===== src/rtl/element_stack.sv =====
// Open-element nesting tracker: consumes finished tags from the tag parser,
// maintains the open-element stack and emits one event per accepted tag.
`ifndef ELE_TAG_BITES
`define ELE_TAG_BITES 8
`endif
`ifndef TAG_IMG
`define TAG_IMG 8'd12
`endif

module element_stack #(
  parameter int                         DEPTH    = 16,
  parameter int                         DEPTH_W  = 5,
  parameter logic [`ELE_TAG_BITES-1:0]  VOID_TAG = `TAG_IMG
) (
  input  logic                       clock,
  input  logic                       state_enable,
  input  logic                       element_done,
  input  logic [`ELE_TAG_BITES-1:0]  element_tag,
  input  logic                       is_closing_tag,
  input  logic                       has_attribute,
  output logic                       event_valid,
  output logic                       event_is_close,
  output logic                       event_is_void,
  output logic [`ELE_TAG_BITES-1:0]  event_tag,
  output logic [DEPTH_W-1:0]         event_depth,
  output logic [3:0]                 event_attr_count,
  output logic [DEPTH_W-1:0]         depth,
  output logic [`ELE_TAG_BITES-1:0]  parent_tag,
  output logic [1:0]                 error,
  output logic                       root_closed
);

  localparam int TW    = `ELE_TAG_BITES;
  localparam int IDX_W = (DEPTH > 1) ? $clog2(DEPTH) : 1;
  localparam logic [DEPTH_W-1:0] DEPTH_MAX = DEPTH_W'(DEPTH);
  localparam logic [DEPTH_W-1:0] DEPTH_ONE = DEPTH_W'(1);

  localparam logic [1:0] ERR_NONE     = 2'd0;
  localparam logic [1:0] ERR_OVERFLOW = 2'd1;
  localparam logic [1:0] ERR_UNDERFL  = 2'd2;
  localparam logic [1:0] ERR_MISMATCH = 2'd3;

  typedef enum logic [1:0] {S_WAIT, S_APPLY, S_ERROR} state_t;

  function automatic logic [3:0] sat_inc4(input logic [3:0] v);
    return (v == 4'hF) ? v : v + 4'd1;
  endfunction

  state_t              state_q, state_d;
  logic                done_prev_q, attr_prev_q;
  logic [TW-1:0]       tag_lat_q, tag_lat_d;
  logic                close_lat_q, close_lat_d;
  logic [3:0]          pend_q, pend_d;
  logic [TW-1:0]       stack_q [DEPTH];
  logic [TW-1:0]       stack_d [DEPTH];
  logic [DEPTH_W-1:0]  depth_q, depth_d;
  logic                root_closed_q, root_closed_d;
  logic [1:0]          error_q, error_d;
  logic                ev_valid_q, ev_valid_d;
  logic                ev_close_q, ev_close_d;
  logic                ev_void_q, ev_void_d;
  logic [TW-1:0]       ev_tag_q, ev_tag_d;
  logic [DEPTH_W-1:0]  ev_depth_q, ev_depth_d;
  logic [3:0]          ev_attr_q, ev_attr_d;

  logic                done_rise, attr_rise;
  logic [IDX_W-1:0]    top_idx, push_idx;
  logic [TW-1:0]       parent_w;
  logic [1:0]          err_code;
  logic                is_void_open;

  assign done_rise = element_done & ~done_prev_q;
  assign attr_rise = has_attribute & ~attr_prev_q;
  assign top_idx   = IDX_W'(depth_q - DEPTH_ONE);
  assign push_idx  = IDX_W'(depth_q);
  assign parent_w  = (depth_q == '0) ? '0 : stack_q[top_idx];

  // State register: every flop clears asynchronously, including the stack.
  always_ff @(posedge clock or negedge state_enable) begin
    if (!state_enable) begin
      state_q       <= S_WAIT;
      done_prev_q   <= 1'b0;
      attr_prev_q   <= 1'b0;
      tag_lat_q     <= '0;
      close_lat_q   <= 1'b0;
      pend_q        <= '0;
      stack_q       <= '{default: '0};
      depth_q       <= '0;
      root_closed_q <= 1'b0;
      error_q       <= ERR_NONE;
      ev_valid_q    <= 1'b0;
      ev_close_q    <= 1'b0;
      ev_void_q     <= 1'b0;
      ev_tag_q      <= '0;
      ev_depth_q    <= '0;
      ev_attr_q     <= '0;
    end else begin
      state_q       <= state_d;
      done_prev_q   <= element_done;
      attr_prev_q   <= has_attribute;
      tag_lat_q     <= tag_lat_d;
      close_lat_q   <= close_lat_d;
      pend_q        <= pend_d;
      stack_q       <= stack_d;
      depth_q       <= depth_d;
      root_closed_q <= root_closed_d;
      error_q       <= error_d;
      ev_valid_q    <= ev_valid_d;
      ev_close_q    <= ev_close_d;
      ev_void_q     <= ev_void_d;
      ev_tag_q      <= ev_tag_d;
      ev_depth_q    <= ev_depth_d;
      ev_attr_q     <= ev_attr_d;
    end
  end

  // Classify the latched tag against the current stack; underflow wins over mismatch.
  always_comb begin
    err_code     = ERR_NONE;
    is_void_open = 1'b0;
    if (close_lat_q) begin
      if (depth_q == '0)              err_code = ERR_UNDERFL;
      else if (tag_lat_q != parent_w) err_code = ERR_MISMATCH;
    end else if (tag_lat_q == VOID_TAG) begin
      is_void_open = 1'b1;
    end else if (depth_q == DEPTH_MAX) begin
      err_code = ERR_OVERFLOW;
    end
  end

  always_comb begin
    state_d = state_q;
    case (state_q)
      S_WAIT:  if (done_rise) state_d = S_APPLY;
      S_APPLY: state_d = (err_code != ERR_NONE) ? S_ERROR : S_WAIT;
      S_ERROR: state_d = S_ERROR;
      default: state_d = S_WAIT;
    endcase
  end

  always_comb begin
    tag_lat_d     = tag_lat_q;
    close_lat_d   = close_lat_q;
    pend_d        = pend_q;
    stack_d       = stack_q;
    depth_d       = depth_q;
    root_closed_d = root_closed_q;
    error_d       = error_q;
    ev_valid_d    = 1'b0;
    ev_close_d    = ev_close_q;
    ev_void_d     = ev_void_q;
    ev_tag_d      = ev_tag_q;
    ev_depth_d    = ev_depth_q;
    ev_attr_d     = ev_attr_q;
    case (state_q)
      S_WAIT: begin
        if (attr_rise) pend_d = sat_inc4(pend_q);
        if (done_rise) begin
          tag_lat_d   = element_tag;
          close_lat_d = is_closing_tag;
        end
      end
      S_APPLY: begin
        if (err_code != ERR_NONE) begin
          error_d = err_code;
          pend_d  = '0;
        end else begin
          ev_valid_d = 1'b1;
          ev_close_d = close_lat_q;
          ev_void_d  = is_void_open;
          ev_tag_d   = tag_lat_q;
          ev_attr_d  = pend_q;
          // An attribute rising on this very edge belongs to the next tag.
          pend_d     = attr_rise ? 4'd1 : 4'd0;
          if (close_lat_q) begin
            ev_depth_d = depth_q;
            depth_d    = depth_q - DEPTH_ONE;
            if (depth_q == DEPTH_ONE) root_closed_d = 1'b1;
          end else if (is_void_open) begin
            ev_depth_d    = depth_q + DEPTH_ONE;
            root_closed_d = 1'b0;
          end else begin
            stack_d[push_idx] = tag_lat_q;
            depth_d           = depth_q + DEPTH_ONE;
            ev_depth_d        = depth_q + DEPTH_ONE;
            root_closed_d     = 1'b0;
          end
        end
      end
      default: ;
    endcase
  end

  assign event_valid      = ev_valid_q;
  assign event_is_close   = ev_close_q;
  assign event_is_void    = ev_void_q;
  assign event_tag        = ev_tag_q;
  assign event_depth      = ev_depth_q;
  assign event_attr_count = ev_attr_q;
  assign depth            = depth_q;
  assign parent_tag       = parent_w;
  assign error            = error_q;
  assign root_closed      = root_closed_q;

endmodule


===== config.mk =====
export PLATFORM = ihp-sg13g2
export DESIGN_NAME = element_stack
export DESIGN_NICKNAME = d
export VERILOG_FILES = /design/src/rtl/element_stack.sv
export SDC_FILE = /design/constraint.sdc
export NUM_CORES = 1
export LEC_CHECK = 0
export BUFFER_PORTS_ARGS = -buffer_cell sg13g2_buf_2
export CORE_MARGIN = 20
export CORE_UTILIZATION = 50
export DETAILED_ROUTE_END_ITERATION = 8
export PLACE_DENSITY = 0.7
export SKIP_CTS_REPAIR_TIMING = 1
export SYNTH_ARGS = -nofsm -noshare
export SYNTH_HDL_FRONTEND = slang
export SYNTH_SLANG_ARGS = --single-unit
export TNS_END_PERCENT = 30

===== constraint.sdc =====
create_clock -name clock -period 2.3 [get_ports clock]
set_clock_uncertainty 0.15 [all_clocks]
set_input_delay 0.46 -clock clock [delete_from_list [all_inputs] [get_ports clock]]
set_output_delay 0.46 -clock clock [all_outputs]
set_load 0.01 [all_outputs]

; ---- Word-level counts from Yosys, hierarchy flattened
; Cells that the tools add are included.
[word_totals]
ram_bits = 0
out_inout_bits = 36
romBits = 0
wordCells = 99
latchBits = 0
mem_count = 0
register_bits = 173
in_bits = 13
[op_classes]
n_addsub = 3
magnitude_cmp = 3
n_mux = 29
n_div = 0
n_shift = 0
n_bitwise = 9
n_mul = 0
reduce_logical = 12
n_eq_ne = 12
[ops]
columns = operator, n
row1 = 128-bit bitwise mux, 1
row2 = 8-bit binary-select mux with 4-bit select, 1
row3 = 8-bit demux with 4-bit select, 1
row4 = 8-bit two-way mux, 4
row5 = 5-bit two-way mux, 3
row6 = "5-bit greater-or-equal comparator, second input constant", 2
row7 = 1-bit two-way mux, 10
row8 = 2-bit two-way mux, 5
row9 = 4-bit inverter with 5-bit output, 2
row10 = 3-bit AND reduction, 3
row11 = "8-bit by 4-bit equality test with 1-bit output, second input constant", 1
row12 = 4-bit two-way mux, 2
row13 = "2-bit != test, second input constant", 4
row14 = 8-bit != test, 1
row15 = 4-bit one-hot mux with 2 select lines, 1
row16 = 2-bit one-hot mux with 3 select lines, 1
row17 = 2-bit AND reduction, 3
row18 = "5-bit by 1-bit adder with 5-bit output, second input constant", 1
row19 = "5-bit by 1-bit equality test with 1-bit output, second input constant", 1
row20 = "5-bit equality test, second input constant", 1
row21 = 5-bit logical NOT, 1
row22 = "5-bit by 1-bit less-than comparator with 1-bit output, second input constant", 1
row23 = 1-bit inverter, 5
row24 = "5-bit by 1-bit subtractor with 5-bit output, second input constant", 1
row25 = other kinds (10), 12

; ---- Depth between registers and ports, before layout
; Gate-level depths: netlist of run 1.
[logic_depth]
word_depth = 13
mapped_depth = 15
depth_no_buf = 10

; ---- Least setup slack after synthesis of run 1
; Ideal clock, no wire load.
[synth_path]
path_type = register to register
startpoint = register depth_q[1] (netlist: depth[1])
endpoint = register pend_q[0]
stages_incl_launch_ff = 14
t_required_ns = 2.012
path_slack_ns = 0.156
synth_period_minus_slack_ns = 2.144
setup_ns = 0.138
arrival_time_ns = 1.855
n_path_buf = 6
cell_sequence = dfrbpq_1 buf_8 buf_8 buf_4 mux4_1 mux4_1 xor2_1 nor3_1 and4_1 buf_8 o21ai_1 buf_4 buf_16 a221oi_1
[synth_via]
elab_chain_len = 13
elab_cells_between_ends = 17
cone_classes = add/sub: 1 / eq/ne: 2 / mux: 11 / bitwise: 1 / reduce/logical: 2
[synth_lines]
columns = element, line
row1 = from (decl), 56  ; logic [DEPTH_W-1:0] depth_q, depth_d;
row2 = from (signal assigned), 105  ; depth_q <= depth_d;
row3 = 5-bit by 1-bit subtractor with 5-bit output, -
row4 = 4-bit inverter with 5-bit output (implied by the code), 76  ; assign parent_w = (depth_q == '0) ? '0 : stack_q[top_idx];
row5 = 8-bit binary-select mux with 4-bit select, 76
row6 = 8-bit two-way mux (implied by the code) (2 in series), 76
row7 = 8-bit two-way mux, 76
row8 = 8-bit != test, 123  ; else if (tag_lat_q != parent_w) err_code = ERR_MISMATCH;
row9 = 2-bit two-way mux, 123
row10 = 2-bit two-way mux, 122  ; if (depth_q == '0) err_code = ERR_UNDERFL;
row11 = 2-bit two-way mux (*), 121  ; if (close_lat_q) begin
row12 = 2-bit nonzero test (*), 164  ; if (err_code != ERR_NONE) begin
row13 = 1-bit two-way mux (*), 164
row14 = 4-bit one-hot mux with 2 select lines (*), 155  ; case (state_q)
row15 = to (signal assigned), 103  ; pend_q <= pend_d;
row16 = to (decl), 53  ; logic [3:0] pend_q, pend_d;
; Every way passes the cells marked *; elsewhere a longest branch is shown, timed or not. The select of a mux whose other input is x is not followed.
; A chain may end at the register's enable or synchronous reset.

; ---- Worst setup path after layout of run 1
[layout_path]
startpoint = register depth_q[0] (netlist: depth[0])
endpoint = output port parent_tag[6]
[layout_via]
elab_chain_len = 6
elab_cells_between_ends = 7
cone_classes = add/sub: 1 / mux: 4 / bitwise: 1 / reduce/logical: 1
[layout_lines]
columns = element, line
row1 = 5-bit by 1-bit subtractor with 5-bit output, -
row2 = 4-bit inverter with 5-bit output (implied by the code), 76
row3 = 8-bit binary-select mux with 4-bit select, 76
row4 = 8-bit two-way mux (implied by the code) (2 in series), 76
row5 = 8-bit two-way mux (*), 76
row6 = to (decl), 28  ; output logic [`ELE_TAG_BITES-1:0] parent_tag,
; Marks and branches as above.

==> reports/metrics.json, run 1 <==
{
  "floorplan.rows": {"value": 45},
  "cts_sinks": {"value": 173},
  "cellPowerDensity": {"value": 659.0, "unit": "nW/µm²"},
  "syn-mean-instance-area": {"value": 22.00, "unit": "µm²"},
  "avgRoutedWirePerCell": {"value": 36.01, "unit": "µm"},
  "tapCellCount": {"value": 0},
  "post_synth_num_cell_types": {"value": 37},
  "firstDrtPassIters": {"value": 6},
  "ys_warn_count": {"value": 1},
  "min_period_over_period": {"value": 96.59, "unit": "%"},
  "syn-instance-count": {"value": 707},
  "area_of_the_mapped_netlist": {"value": 15550, "unit": "µm²"},
  "timing_worst_slew_pin_value": {"value": 0.4688, "unit": "ns"},
  "synth_comb_area_leader": {"value": "multiplexers"},
  "seq_area_frac_synth": {"value": 54.49, "unit": "%"},
  "core_box_area": {"value": 29960, "unit": "µm²"},
  "worstSetupPathType": {"value": "reg -> out"},
  "worst_ep_required_time": {"value": 1.69, "unit": "ns"},
  "place_congestion": {"value": 0.5430},
  "io-pin-count": {"value": 49},
  "area.sequential": {"value": 8479, "unit": "µm²"},
  "fp.dieArea": {"value": 46820, "unit": "µm²"},
  "mappedNetlistNets": {"value": 720},
  "number_of_cells_in_the_design_after_placement": {"value": 823},
  "drtIter0Drc": {"value": 357},
  "setup-violations-final": {"value": 0},
  "post_synth_and_or_nand_nor_area_fraction": {"value": 11.46, "unit": "%"},
  "whs": {"value": 0.03392, "unit": "ns"},
  "power_leakage": {"value": 0.8769, "unit": "µW"},
  "number_of_max_fanout_violations_in_the_final_report": {"value": 1},
  "synth_xor_area_share": {"value": 0.7466, "unit": "%"},
  "drv_slew": {"value": 0},
  "dp_hpwl": {"value": 24.35, "unit": "mm"},
  "worst_setup_hold_path_clk_slew": {"value": 0.03, "unit": "ns"},
  "drc": {"value": 0},
  "number_of_endpoints_with_negative_hold_slack_in_the_final_report": {"value": 0},
  "floorplan.die.height": {"value": 216.4, "unit": "µm"},
  "timing.final.crit_period": {"value": 2.221, "unit": "ns"},
  "metal2_length": {"value": 15.63, "unit": "mm"},
  "synth-compound-area-share": {"value": 4.724, "unit": "%"},
  "clock_tree_from_tritoncts": {"value": "done"},
  "chipWidth": {"value": 216.4, "unit": "µm"},
  "critical_path.max_fanout": {"value": 8},
  "metal4_length": {"value": 1.459, "unit": "mm"},
  "min-delay-path-class": {"value": "in -> reg"},
  "routed-via-count": {"value": 6416},
  "multiInputGateArea": {"value": 6280, "unit": "µm²"},
  "finish.net_count": {"value": 898},
  "track_usage": {"value": 9.018, "unit": "%"},
  "first_global_vias": {"value": 6666},
  "cap_viol_max_count": {"value": 0},
  "layout-drive-gt1-share": {"value": 16.07, "unit": "%"},
  "outcome": {"value": "finished with violations"},
  "antenna_left": {"value": 0},
  "setup_slack": {"value": 0.07851, "unit": "ns"},
  "initial_antenna_violation_count": {"value": 0},
  "fmaxAchievable": {"value": 450.1, "unit": "MHz"},
  "number_of_buffers_added_by_the_clock_tree_synthesis_step": {"value": 49},
  "place_worst_setup_slack": {"value": -0.03250, "unit": "ns"},
  "diodes": {"value": 0},
  "congestion_overflow_gr": {"value": 0},
  "critical_path_arrival": {"value": 1.61, "unit": "ns"},
  "endpoint_kind": {"value": "output port"},
  "first_pass_grt_wire_length": {"value": 48.80, "unit": "mm"},
  "cts_max_level": {"value": 5},
  "clock-root-buffer": {"value": "sg13g2_buf_8"},
  "grt_max_degree": {"value": 17},
  "areaGrowthSynthToFinish": {"value": 16.47, "unit": "%"},
  "postSynthRegisterBits": {"value": 173},
  "clockBufferDepth": {"value": 3},
  "placement.io_buffers": {"value": 48},
  "yosys_most_used_dff": {"value": "sg13g2_dfrbpq_1"},
  "clock_latency": {"value": 0.38, "unit": "ns"},
  "irDropWorstVdd": {"value": 18.90, "unit": "mV"},
  "final.setup.tns": {"value": 0, "unit": "ns"},
  "final_cells": {"value": 896},
  "synth_mux_area_share": {"value": 23.13, "unit": "%"},
  "failed_checks": {"value": "fanout limit"},
  "dr_wl_metal3": {"value": 15.18, "unit": "mm"},
  "worst_setup_path_start_kind": {"value": "flip-flop"},
  "fill_cells": {"value": 1450},
  "effective_utilization_at_floorplan": {"value": 51.90, "unit": "%"},
  "max_slew_headroom_at_the_worst_pin": {"value": 81.30, "unit": "%"},
  "rsz0062_at_grt": {"value": "true"},
  "post_drt_via_cell_ratio": {"value": 7.161},
  "route.final.wire_length": {"value": 32.27, "unit": "mm"}
}
registers in the layout (all words and copies together), names as in the netlist:
register	flops
stack_q	128
event_tag	8
tag_lat_q	8
depth	5
event_depth	5
event_attr_count	4
pend_q	4
error	2
state_q	2
attr_prev_q	1
close_lat_q	1
done_prev_q	1
event_is_close	1
event_is_void	1
event_valid	1
root_closed	1
metrics by stage:
step / util (%) / area [µm²] / power, µW
after CTS: 59.81 / 17920 / 11810
final: 60.45 / 18120 / 11940
after detailed placement: 54.55 / 16350 / 8736
after floorplan: - / 15550 / 7678
after global routing: 60.45 / 18120 / 12380
after global placement: 54.55 / 16350 / 8643
critical path, stage by stage (launching register included):
cell             delay, ns
sg13g2_dfrbpq_1       0.20
sg13g2_buf_4          0.13
sg13g2_nor2_2         0.11
sg13g2_buf_1          0.12
sg13g2_a21oi_1        0.12
sg13g2_a221oi_1       0.26
sg13g2_buf_2          0.15
sg13g2_nor3_2         0.05
sg13g2_buf_2          0.10
cells in the mapped netlist, drive strengths merged (3+ instances only):
cell type	number	area share, %
dfrbpq	173	54
mux2	150	17
buf	65	4.8
o21ai	46	2.7
nand2	44	2.1
nor2	40	1.9
mux4	23	5.6
inv	17	0.64
a21oi	16	0.93
nand3	16	0.93
nand4	15	1.0
nor3	15	0.92
nand2b	13	0.76
nor4	13	0.98
nor2b	10	0.61
a221oi	8	0.75
and2	8	0.47
or2	6	0.35
and4	5	0.47
or4	5	0.47
xnor2	5	0.47
a22oi	4	0.28
xor2	3	0.28
worst paths after layout:
kind                                         start                        to  slack, ns  depth (start not counted)
max in group asynchronous             state_enable   stack_q[98]$_DFFE_PN0P_       1.10                          4
min in group asynchronous             state_enable  stack_q[100]$_DFFE_PN0P_       0.39                          2
min                                   element_done     done_prev_q$_DFF_PN0_       0.03                          1
max reg2reg                   depth[0]$_DFFE_PN0P_  event_tag[2]$_DFFE_PN0P_       0.11                         12
max                           depth[0]$_DFFE_PN0P_             parent_tag[6]       0.08                          8
min reg2reg                stack_q[25]$_DFFE_PN0P_   stack_q[25]$_DFFE_PN0P_       0.14                          2
layout make-up:
cell class | count | area share (%)
sequential | 173 | 46.80
multi-input combinational | 452 | 34.67
timing repair buffer | 192 | 9.265
clock buffer | 49 | 8.303
inverter | 17 | 0.5709
clock inverter | 13 | 0.3906
cell families (layout without fill, tap and decap cells):
kind of cell | Yosys count | in the layout
buffers and inverters | 82 | 271
AOI/OAI and AO/OA | 75 | 75
muxes | 173 | 173
xor gates and xnor gates | 8 | 8
and+or+nand+nor | 196 | 196
DFF | 173 | 173
where the power goes:
group          internal [µW]  switching (µW)  total (µW)
combinational           1550            1710        3260
clock                   2080            1010        3090
sequential              5220             368        5590
placed cells by master, fill, tap and decap left out, types with 6 or more instances in the layout:
cell type and count:
sg13g2_a21oi_1 15, sg13g2_a221oi_1 8, sg13g2_and2_1 8, sg13g2_buf_1 115
sg13g2_buf_16 16, sg13g2_buf_2 62, sg13g2_buf_4 8, sg13g2_buf_8 40
sg13g2_dfrbpq_1 171, sg13g2_inv_1 28, sg13g2_mux2_1 150, sg13g2_mux4_1 23
sg13g2_nand2_1 43, sg13g2_nand2b_1 13, sg13g2_nand3_1 16, sg13g2_nand4_1 15
sg13g2_nor2_1 35, sg13g2_nor2b_1 8, sg13g2_nor3_1 12, sg13g2_nor4_1 11
sg13g2_o21ai_1 46, sg13g2_or2_1 6
routing by layer:
| metal | vias to the layer above | GRT usage (%) | share of wire, % |
|---|---|---|---|
| Metal1 | 3066 | - | - |
| Metal2 | 3142 | 21.05 | 48 |
| Metal4 | 4 | 0.6164 | 4.5 |
| Metal5 | - | 0 | 0.0031 |
| Metal3 | 204 | 15.09 | 47 |
(Power assumes the default switching activity.)
==> inputs of run 2 (changes only) <==
- PLACE_DENSITY: 0.7 -> 0.77
- clock period: 2.3 -> 2.6 ns (I/O delays scaled with it)
==> run 2 against run 1 <==
Net effect: the run still ends with fanout limit unresolved; clock-buffer cell count unchanged; non-clock buffer count shrank 28; cell area shrank 2.1%; sequential share of layout area grew 1.0 points; sequential power down 11%; critical path depth is 3 higher; routed wire length is 3.7% lower; sequential cell count unchanged; clock power down 12%; combinational power shrank 19%; setup slack gained 0.068 ns; critical endpoint is now event_attr_count[3]$_DFFE_PN0P_.
==> reports/metrics.json, run 2 (synthesized netlist as in run 1, its figures left out) <==
{
  "outcome": {"value": "finished with violations"},
  "failed_checks": {"value": "fanout limit"},
  "worst_setup_path_start_kind": {"value": "flip-flop"},
  "clock_latency": {"value": 0.38, "unit": "ns"},
  "mostFrequentLayoutCells": {"value": "172 x sg13g2_dfrbpq_1, 150 x sg13g2_mux2_1, 100 x sg13g2_buf_1, 60 x sg13g2_buf_2, 46 x sg13g2_o21ai_1"},
  "number_of_cells_in_the_design_after_placement": {"value": 801},
  "critical_path.max_fanout": {"value": 8},
  "metal4_length": {"value": 1.666, "unit": "mm"},
  "cts_sinks": {"value": 173},
  "drv_slew": {"value": 0},
  "first_pass_grt_wire_length": {"value": 48.10, "unit": "mm"},
  "seq_power_share": {"value": 48.2, "unit": "%"},
  "clock_power_share": {"value": 26.2, "unit": "%"},
  "number_of_max_fanout_violations_in_the_final_report": {"value": 1},
  "clock-root-buffer": {"value": "sg13g2_buf_8"},
  "final.setup.tns": {"value": 0, "unit": "ns"},
  "endpoint_kind": {"value": "flip-flop"},
  "core_box_area": {"value": 29960, "unit": "µm²"},
  "rsz0062_at_grt": {"value": "false"},
  "timing.final.crit_period": {"value": 2.454, "unit": "ns"},
  "post_drt_via_cell_ratio": {"value": 7.331},
  "floorplan.rows": {"value": 45},
  "dr_wl_metal3": {"value": 13.99, "unit": "mm"},
  "fill_cells": {"value": 1442},
  "clock_tree_from_tritoncts": {"value": "done"},
  "critical_path_arrival": {"value": 2.56, "unit": "ns"},
  "diodes": {"value": 0},
  "power_leakage": {"value": 0.8992, "unit": "µW"},
  "setup-violations-final": {"value": 0},
  "min-delay-path-class": {"value": "in -> reg"},
  "firstDrtPassIters": {"value": 4},
  "chipWidth": {"value": 216.4, "unit": "µm"},
  "cellPowerDensity": {"value": 584.5, "unit": "nW/µm²"},
  "number_of_buffers_added_by_the_clock_tree_synthesis_step": {"value": 49},
  "largest_reg_flops": {"value": 128},
  "final_cells": {"value": 868},
  "dp_hpwl": {"value": 22.72, "unit": "mm"},
  "antenna_left": {"value": 0},
  "fp.dieArea": {"value": 46820, "unit": "µm²"},
  "max_flop_register": {"value": "stack_q"},
  "first_global_vias": {"value": 6608},
  "effective_utilization_at_floorplan": {"value": 51.90, "unit": "%"},
  "net_switching_share_of_the_total_power": {"value": 25.38, "unit": "%"},
  "route.final.wire_length": {"value": 31.08, "unit": "mm"},
  "place_congestion": {"value": 0.5339},
  "clockBufferDepth": {"value": 3},
  "tapCellCount": {"value": 0},
  "fmaxAchievable": {"value": 407.6, "unit": "MHz"},
  "max_slew_headroom_at_the_worst_pin": {"value": 50.63, "unit": "%"},
  "cap_viol_max_count": {"value": 0},
  "routed-via-count": {"value": 6363},
  "track_usage": {"value": 8.854, "unit": "%"},
  "floorplan.die.height": {"value": 216.4, "unit": "µm"},
  "drc": {"value": 0},
  "avgRoutedWirePerCell": {"value": 35.81, "unit": "µm"},
  "grt_max_degree": {"value": 17},
  "place_worst_setup_slack": {"value": 0.02833, "unit": "ns"},
  "metal2_length": {"value": 15.39, "unit": "mm"},
  "layout-drive-gt1-share": {"value": 13.94, "unit": "%"},
  "initial_antenna_violation_count": {"value": 0},
  "layout_commonest_cell": {"value": "sg13g2_dfrbpq_1"},
  "min_period_over_period": {"value": 94.37, "unit": "%"},
  "netSwitchingPower": {"value": 2630, "unit": "µW"},
  "share_comb_of_total_power": {"value": 25.5, "unit": "%"},
  "worst_ep_required_time": {"value": 2.71, "unit": "ns"},
  "cts_max_level": {"value": 5},
  "worstSetupPathType": {"value": "reg -> reg"},
  "areaGrowthSynthToFinish": {"value": 13.99, "unit": "%"},
  "io-pin-count": {"value": 49},
  "congestion_overflow_gr": {"value": 0},
  "number_of_endpoints_with_negative_hold_slack_in_the_final_report": {"value": 0},
  "layout.cell_area.non_filler": {"value": 17730, "unit": "µm²"},
  "placement.io_buffers": {"value": 48},
  "finish.net_count": {"value": 870},
  "irDropWorstVdd": {"value": 7.665, "unit": "mV"},
  "cell_internal_pwr": {"value": 7732, "unit": "µW"},
  "place_area": {"value": 16110, "unit": "µm²"},
  "timing_worst_slew_pin_value": {"value": 1.238, "unit": "ns"},
  "setup_slack": {"value": 0.1464, "unit": "ns"},
  "drtIter0Drc": {"value": 487},
  "worst_setup_hold_path_clk_slew": {"value": 0.03, "unit": "ns"}
}
[run 2: through the flow]
stage	total power [µW]	util [%]	hold slack, ns
after floorplan	6792	-	0.1105
after global placement	7516	53.75	0.1243
after detailed placement	7596	53.75	0.1298
after CTS	10320	59.01	0.07031
after global routing	10750	59.16	0.06429
final	10360	59.16	0.09257
[run 2: power groups by stage]
| stage | clock network, µW | logic (µW) | registers [µW] |
|---|---|---|---|
| floorplan | 0 | 1920 | 4870 |
| global placement | 0 | 2520 | 5000 |
| detailed placement | 0 | 2580 | 5020 |
| CTS | 2720 | 2600 | 5000 |
| global route | 2840 | 2850 | 5060 |
| finish | 2720 | 2650 | 5000 |
[run 2: final timing paths]
kind / to / from / depth (start not counted) / slack [ns]
worst min-delay path: attr_prev_q$_DFF_PN0_ / has_attribute / 1 / 0.09
min in group asynchronous: stack_q[84]$_DFFE_PN0P_ / state_enable / 1 / 0.23
worst max register to register: event_attr_count[3]$_DFFE_PN0P_ / depth[1]$_DFFE_PN0P_ / 11 / 0.15
worst min register to register: stack_q[85]$_DFFE_PN0P_ / stack_q[85]$_DFFE_PN0P_ / 2 / 0.14
worst max-delay path: event_attr_count[3]$_DFFE_PN0P_ / depth[1]$_DFFE_PN0P_ / 11 / 0.15
max in group asynchronous: stack_q[126]$_DFFE_PN0P_ / state_enable / 4 / 1.34
[run 2: final cells by class]
type	instances	area (µm²)	area share, %
Clock buffer	49	1504	8.484
Clock inverter	13	70.76	0.3991
Inverter	17	99.79	0.5629
Multi-Input combinational cell	452	6231	35.14
Sequential cell	173	8477	47.81
Timing Repair Buffer	164	1346	7.594
[run 2: routing by layer]
layer / GRT usage, % / share of wire [%] / up-vias
Metal1: - / - / 3001
Metal2: 21.75 / 50 / 3066
Metal3: 14.20 / 45 / 290
Metal4: 0.3175 / 5.4 / 6
Metal5: 0 / 0.11 / -
[run 2: worst max-delay path, stage by stage, from the launching register on]
cell             delay (ns)
sg13g2_dfrbpq_1        0.24
sg13g2_buf_1           0.20
sg13g2_buf_2           0.22
sg13g2_mux4_1          0.27
sg13g2_mux4_1          0.22
sg13g2_xor2_1          0.11
sg13g2_nor3_1          0.20
sg13g2_and4_1          0.24
sg13g2_o21ai_1         0.07
sg13g2_buf_2           0.16
sg13g2_buf_8           0.12
sg13g2_mux2_1          0.13
==> inputs of run 3 (changes only) <==
- ABC_AREA: default -> 1
- CORE_UTILIZATION: 50 -> 60
- PLACE_DENSITY: 0.77 -> 0.88
- TNS_END_PERCENT: 30 -> default
==> run 3 against run 2 <==
Net effect: the flow finishes with violations (fanout limit, setup timing); core utilization grew 16 points; global-route usage grew 3.2 points; die area shrank 9.5%; critical path depth grew 11; register-to-register slack lost 0.36 ns; synthesized area grew 6.1%.
==> reports/metrics.json, run 3 <==
{
  "outcome": {"value": "finished with violations"},
  "chipWidth": {"value": 205.9, "unit": "µm"},
  "finish.net_count": {"value": 1358},
  "synth.most_common_cell": {"value": "sg13g2_nand2_1"},
  "whs": {"value": 0.09312, "unit": "ns"},
  "power_leakage": {"value": 0.6092, "unit": "µW"},
  "clock-root-buffer": {"value": "sg13g2_buf_8"},
  "endpoint_kind": {"value": "flip-flop"},
  "route.final.wire_length": {"value": 46.10, "unit": "mm"},
  "failed_checks": {"value": "fanout limit, setup timing"},
  "floorplan.die.height": {"value": 205.9, "unit": "µm"},
  "max_slew_headroom_at_the_worst_pin": {"value": 85.33, "unit": "%"},
  "min_period_over_period": {"value": 108.2, "unit": "%"},
  "track_usage": {"value": 12.10, "unit": "%"},
  "place_congestion": {"value": 0.5120},
  "worst_r2r_startpoint": {"value": "depth[1]$_DFFE_PN0P_"},
  "critical_path.most_common_cell": {"value": "sg13g2_nand2_2"},
  "setup_slack": {"value": -0.2125, "unit": "ns"},
  "fill_cells": {"value": 963},
  "worst_setup_hold_path_clk_slew": {"value": 0.03, "unit": "ns"},
  "layout_commonest_cell": {"value": "sg13g2_nand2_1"},
  "critical_path_arrival": {"value": 2.88, "unit": "ns"},
  "congestion_overflow_gr": {"value": 0},
  "metal2_length": {"value": 20.57, "unit": "mm"},
  "syn-mean-instance-area": {"value": 14.80, "unit": "µm²"},
  "ys_warn_count": {"value": 1},
  "firstDrtPassIters": {"value": 5},
  "clock_tree_from_tritoncts": {"value": "done"},
  "critical_path.max_fanout": {"value": 8},
  "area_of_the_mapped_netlist": {"value": 16500, "unit": "µm²"},
  "multiInputGateArea": {"value": 7049, "unit": "µm²"},
  "critical_path.reg2reg.endpoint": {"value": "stack_q[36]$_DFFE_PN0P_"},
  "syn-instance-count": {"value": 1115},
  "cell_internal_pwr": {"value": 8486, "unit": "µW"},
  "routed-via-count": {"value": 9885},
  "number_of_endpoints_with_negative_hold_slack_in_the_final_report": {"value": 0},
  "placement.io_buffers": {"value": 48},
  "post-synth-top-area-cell": {"value": "sg13g2_dfrbpq_1"},
  "mostFrequentLayoutCells": {"value": "348 x sg13g2_nand2_1, 171 x sg13g2_dfrbpq_1, 132 x sg13g2_buf_1, 115 x sg13g2_nand2_2, 91 x sg13g2_nand4_1"},
  "hp-start": {"value": "element_done"},
  "ys_top_cells_by_count": {"value": "446 x sg13g2_nand2_1, 173 x sg13g2_dfrbpq_1, 91 x sg13g2_nand4_1"},
  "tapCellCount": {"value": 0},
  "ff2ff_setup_slack": {"value": -0.21, "unit": "ns"},
  "timing_worst_slew_pin_value": {"value": 0.3677, "unit": "ns"},
  "core_box_area": {"value": 26920, "unit": "µm²"},
  "post_drt_via_cell_ratio": {"value": 7.290},
  "first_pass_grt_wire_length": {"value": 58.63, "unit": "mm"},
  "number_of_buffers_added_by_the_clock_tree_synthesis_step": {"value": 49},
  "rr_worst_depth": {"value": 22},
  "cellPowerDensity": {"value": 632.3, "unit": "nW/µm²"},
  "worstSetupPathType": {"value": "reg -> reg"},
  "antenna_left": {"value": 0},
  "areaGrowthSynthToFinish": {"value": 23.30, "unit": "%"},
  "fp.dieArea": {"value": 42370, "unit": "µm²"},
  "dp_hpwl": {"value": 27.79, "unit": "mm"},
  "drc": {"value": 0},
  "post-synth-top-area-fraction": {"value": 51.35, "unit": "%"},
  "post_synth_num_cell_types": {"value": 29},
  "clock_power_share": {"value": 21.6, "unit": "%"},
  "io-pin-count": {"value": 49},
  "max_flop_register": {"value": "stack_q"},
  "seq_area_frac_synth": {"value": 51.35, "unit": "%"},
  "place_area": {"value": 17620, "unit": "µm²"},
  "netSwitchingPower": {"value": 4381, "unit": "µW"},
  "final_util": {"value": 75.60, "unit": "%"},
  "first_global_vias": {"value": 8393},
  "avgRoutedWirePerCell": {"value": 34.00, "unit": "µm"},
  "drtIter0Drc": {"value": 1144},
  "hold_end": {"value": "done_prev_q$_DFF_PN0_"},
  "yosys_most_used_dff": {"value": "sg13g2_dfrbpq_1"},
  "share_comb_of_total_power": {"value": 36.2, "unit": "%"},
  "cts_max_level": {"value": 5},
  "drv_slew": {"value": 0},
  "post_synth_main_area_contributors": {"value": "sg13g2_dfrbpq_1 51%, sg13g2_nand2_1 20%, sg13g2_nand4_1 6.0%, sg13g2_o21ai_1 4.7%, sg13g2_nand3_1 3.1%"},
  "floorplan.rows": {"value": 43},
  "metal4_length": {"value": 7.360, "unit": "mm"},
  "number_of_max_fanout_violations_in_the_final_report": {"value": 1},
  "min_path_cells": {"value": 1},
  "effective_utilization_at_floorplan": {"value": 61.31, "unit": "%"},
  "clock_latency": {"value": 0.38, "unit": "ns"},
  "dr_wl_metal3": {"value": 17.60, "unit": "mm"},
  "cp_cell_instances": {"value": "buf_4 > nand2_2 > inv_4 > buf_1 > nand2_1 > nand2_1 > nor3_2 > nand2b_1 > nand2_1 > nand3_1 > nand2_1 > nand2_2 > nor2_2 > nand2_2 > nand2_2 > nand4_1 > buf_2 > nor3_2 > buf_8 > nand2_2 > buf_8 > o21ai_1"},
  "largest_reg_flops": {"value": 128},
  "fmaxAchievable": {"value": 355.6, "unit": "MHz"},
  "totalPowerFinal": {"value": 12870, "unit": "µW"},
  "layout-drive-gt1-share": {"value": 25.29, "unit": "%"},
  "worst_ep_required_time": {"value": 2.67, "unit": "ns"},
  "rsz0062_at_grt": {"value": "true"},
  "diodes": {"value": 0},
  "cp_slowest_stage_delay": {"value": 0.26, "unit": "ns"},
  "worst_path_max_delay_cell": {"value": "sg13g2_dfrbpq_2"},
  "clockBufferDepth": {"value": 3},
  "irDropWorstVdd": {"value": 14.98, "unit": "mV"},
  "timing.final.crit_period": {"value": 2.812, "unit": "ns"},
  "initial_antenna_violation_count": {"value": 0},
  "postSynthRegisterBits": {"value": 173},
  "cts_sinks": {"value": 173},
  "worst_setup_path_start_kind": {"value": "flip-flop"},
  "final.setup.tns": {"value": -18.45, "unit": "ns"},
  "layout.cell_area.non_filler": {"value": 20350, "unit": "µm²"},
  "top_signal_layer_used": {"value": "Metal5"},
  "mappedNetlistNets": {"value": 1128},
  "seq_power_share": {"value": 42.1, "unit": "%"},
  "net_switching_share_of_the_total_power": {"value": 34.05, "unit": "%"},
  "grt_max_degree": {"value": 17},
  "cap_viol_max_count": {"value": 0},
  "setup-violations-final": {"value": 134},
  "min-delay-path-class": {"value": "in -> reg"},
  "area.sequential": {"value": 8479, "unit": "µm²"}
}
run 3: cell types whose count changed in the layout (fill, tap and decap cells not counted), sizes merged, moves of 11 or more:
cell	delta
mux2	-145
nand2	+419
buf	+110
nand4	+76
nor4	-11
mux4	-23
inv	+39
nand3	+40
o21ai	+39
run 3: worst max-delay path by stage:
stage | end | slack, ns | startpoint
floorplan | stack_q[18]$_DFFE_PN0P_ | 0.38 | depth[0]$_DFFE_PN0P_
global placement | stack_q[10]$_DFFE_PN0P_ | 0.004 | depth[0]$_DFFE_PN0P_
detailed placement | stack_q[84]$_DFFE_PN0P_ | -0.11 | depth[0]$_DFFE_PN0P_
CTS | stack_q[28]$_DFFE_PN0P_ | -0.17 | depth[0]$_DFFE_PN0P_
global route | stack_q[9]$_DFFE_PN0P_ | -0.33 | depth[0]$_DFFE_PN0P_
finish | stack_q[36]$_DFFE_PN0P_ | -0.21 | depth[1]$_DFFE_PN0P_
run 3: cell families after synthesis:
logic type | Yosys count | synth area share [%]
xor gates and xnor gates | 5 | 0.4398
and+or+nand+nor | 676 | 33.34
muxes | 5 | 0.5497
buffers and inverters | 151 | 8.399
DFF | 173 | 51.35
AOI/OAI and AO/OA | 105 | 5.914
run 3: critical path: cells and delay by family, from the launching register on:
kind | cells | cell delay (ns)
and+or+nand+nor | 15 | 1.29
buffers and inverters | 6 | 0.82
DFF | 1 | 0.26
AOI/OAI and AO/OA | 1 | 0.14
run 3: area by class of cell:
class / count / area share, %
clock inverters: 13 / 0.3477
clock buffers: 49 / 7.392
repair buffers: 274 / 14.21
inverters: 56 / 1.739
multi-input cells: 791 / 34.64
flip-flops and latches: 173 / 41.67
run 3: metal layers:
layer / vias up / track usage (%)
Metal5: - / 0.06631
Metal1: 4250 / -
Metal3: 1019 / 18.25
Metal2: 4543 / 30.52
Metal4: 73 / 1.092
run 3: per-stage QoR:
stage / instances / worst slack [ns]
2_1_floorplan: 1115 / 0.3840
3_3_place_gp: 1267 / 0.003933
3_5_place_dp: 1267 / -0.1096
4_1_cts: 1329 / -0.1724
5_1_grt: 1356 / -0.3288
6_report: 1356 / -0.2125
run 3: power by group through the flow:
stage	Sequential (µW)	Combinational, µW	Clock [µW]
after floorplan	5190	2440	0
after detailed placement	5360	3590	0
after CTS	5340	3670	2730
after global placement	5330	3460	0
final	5420	4660	2780
after global routing	5470	4910	2870
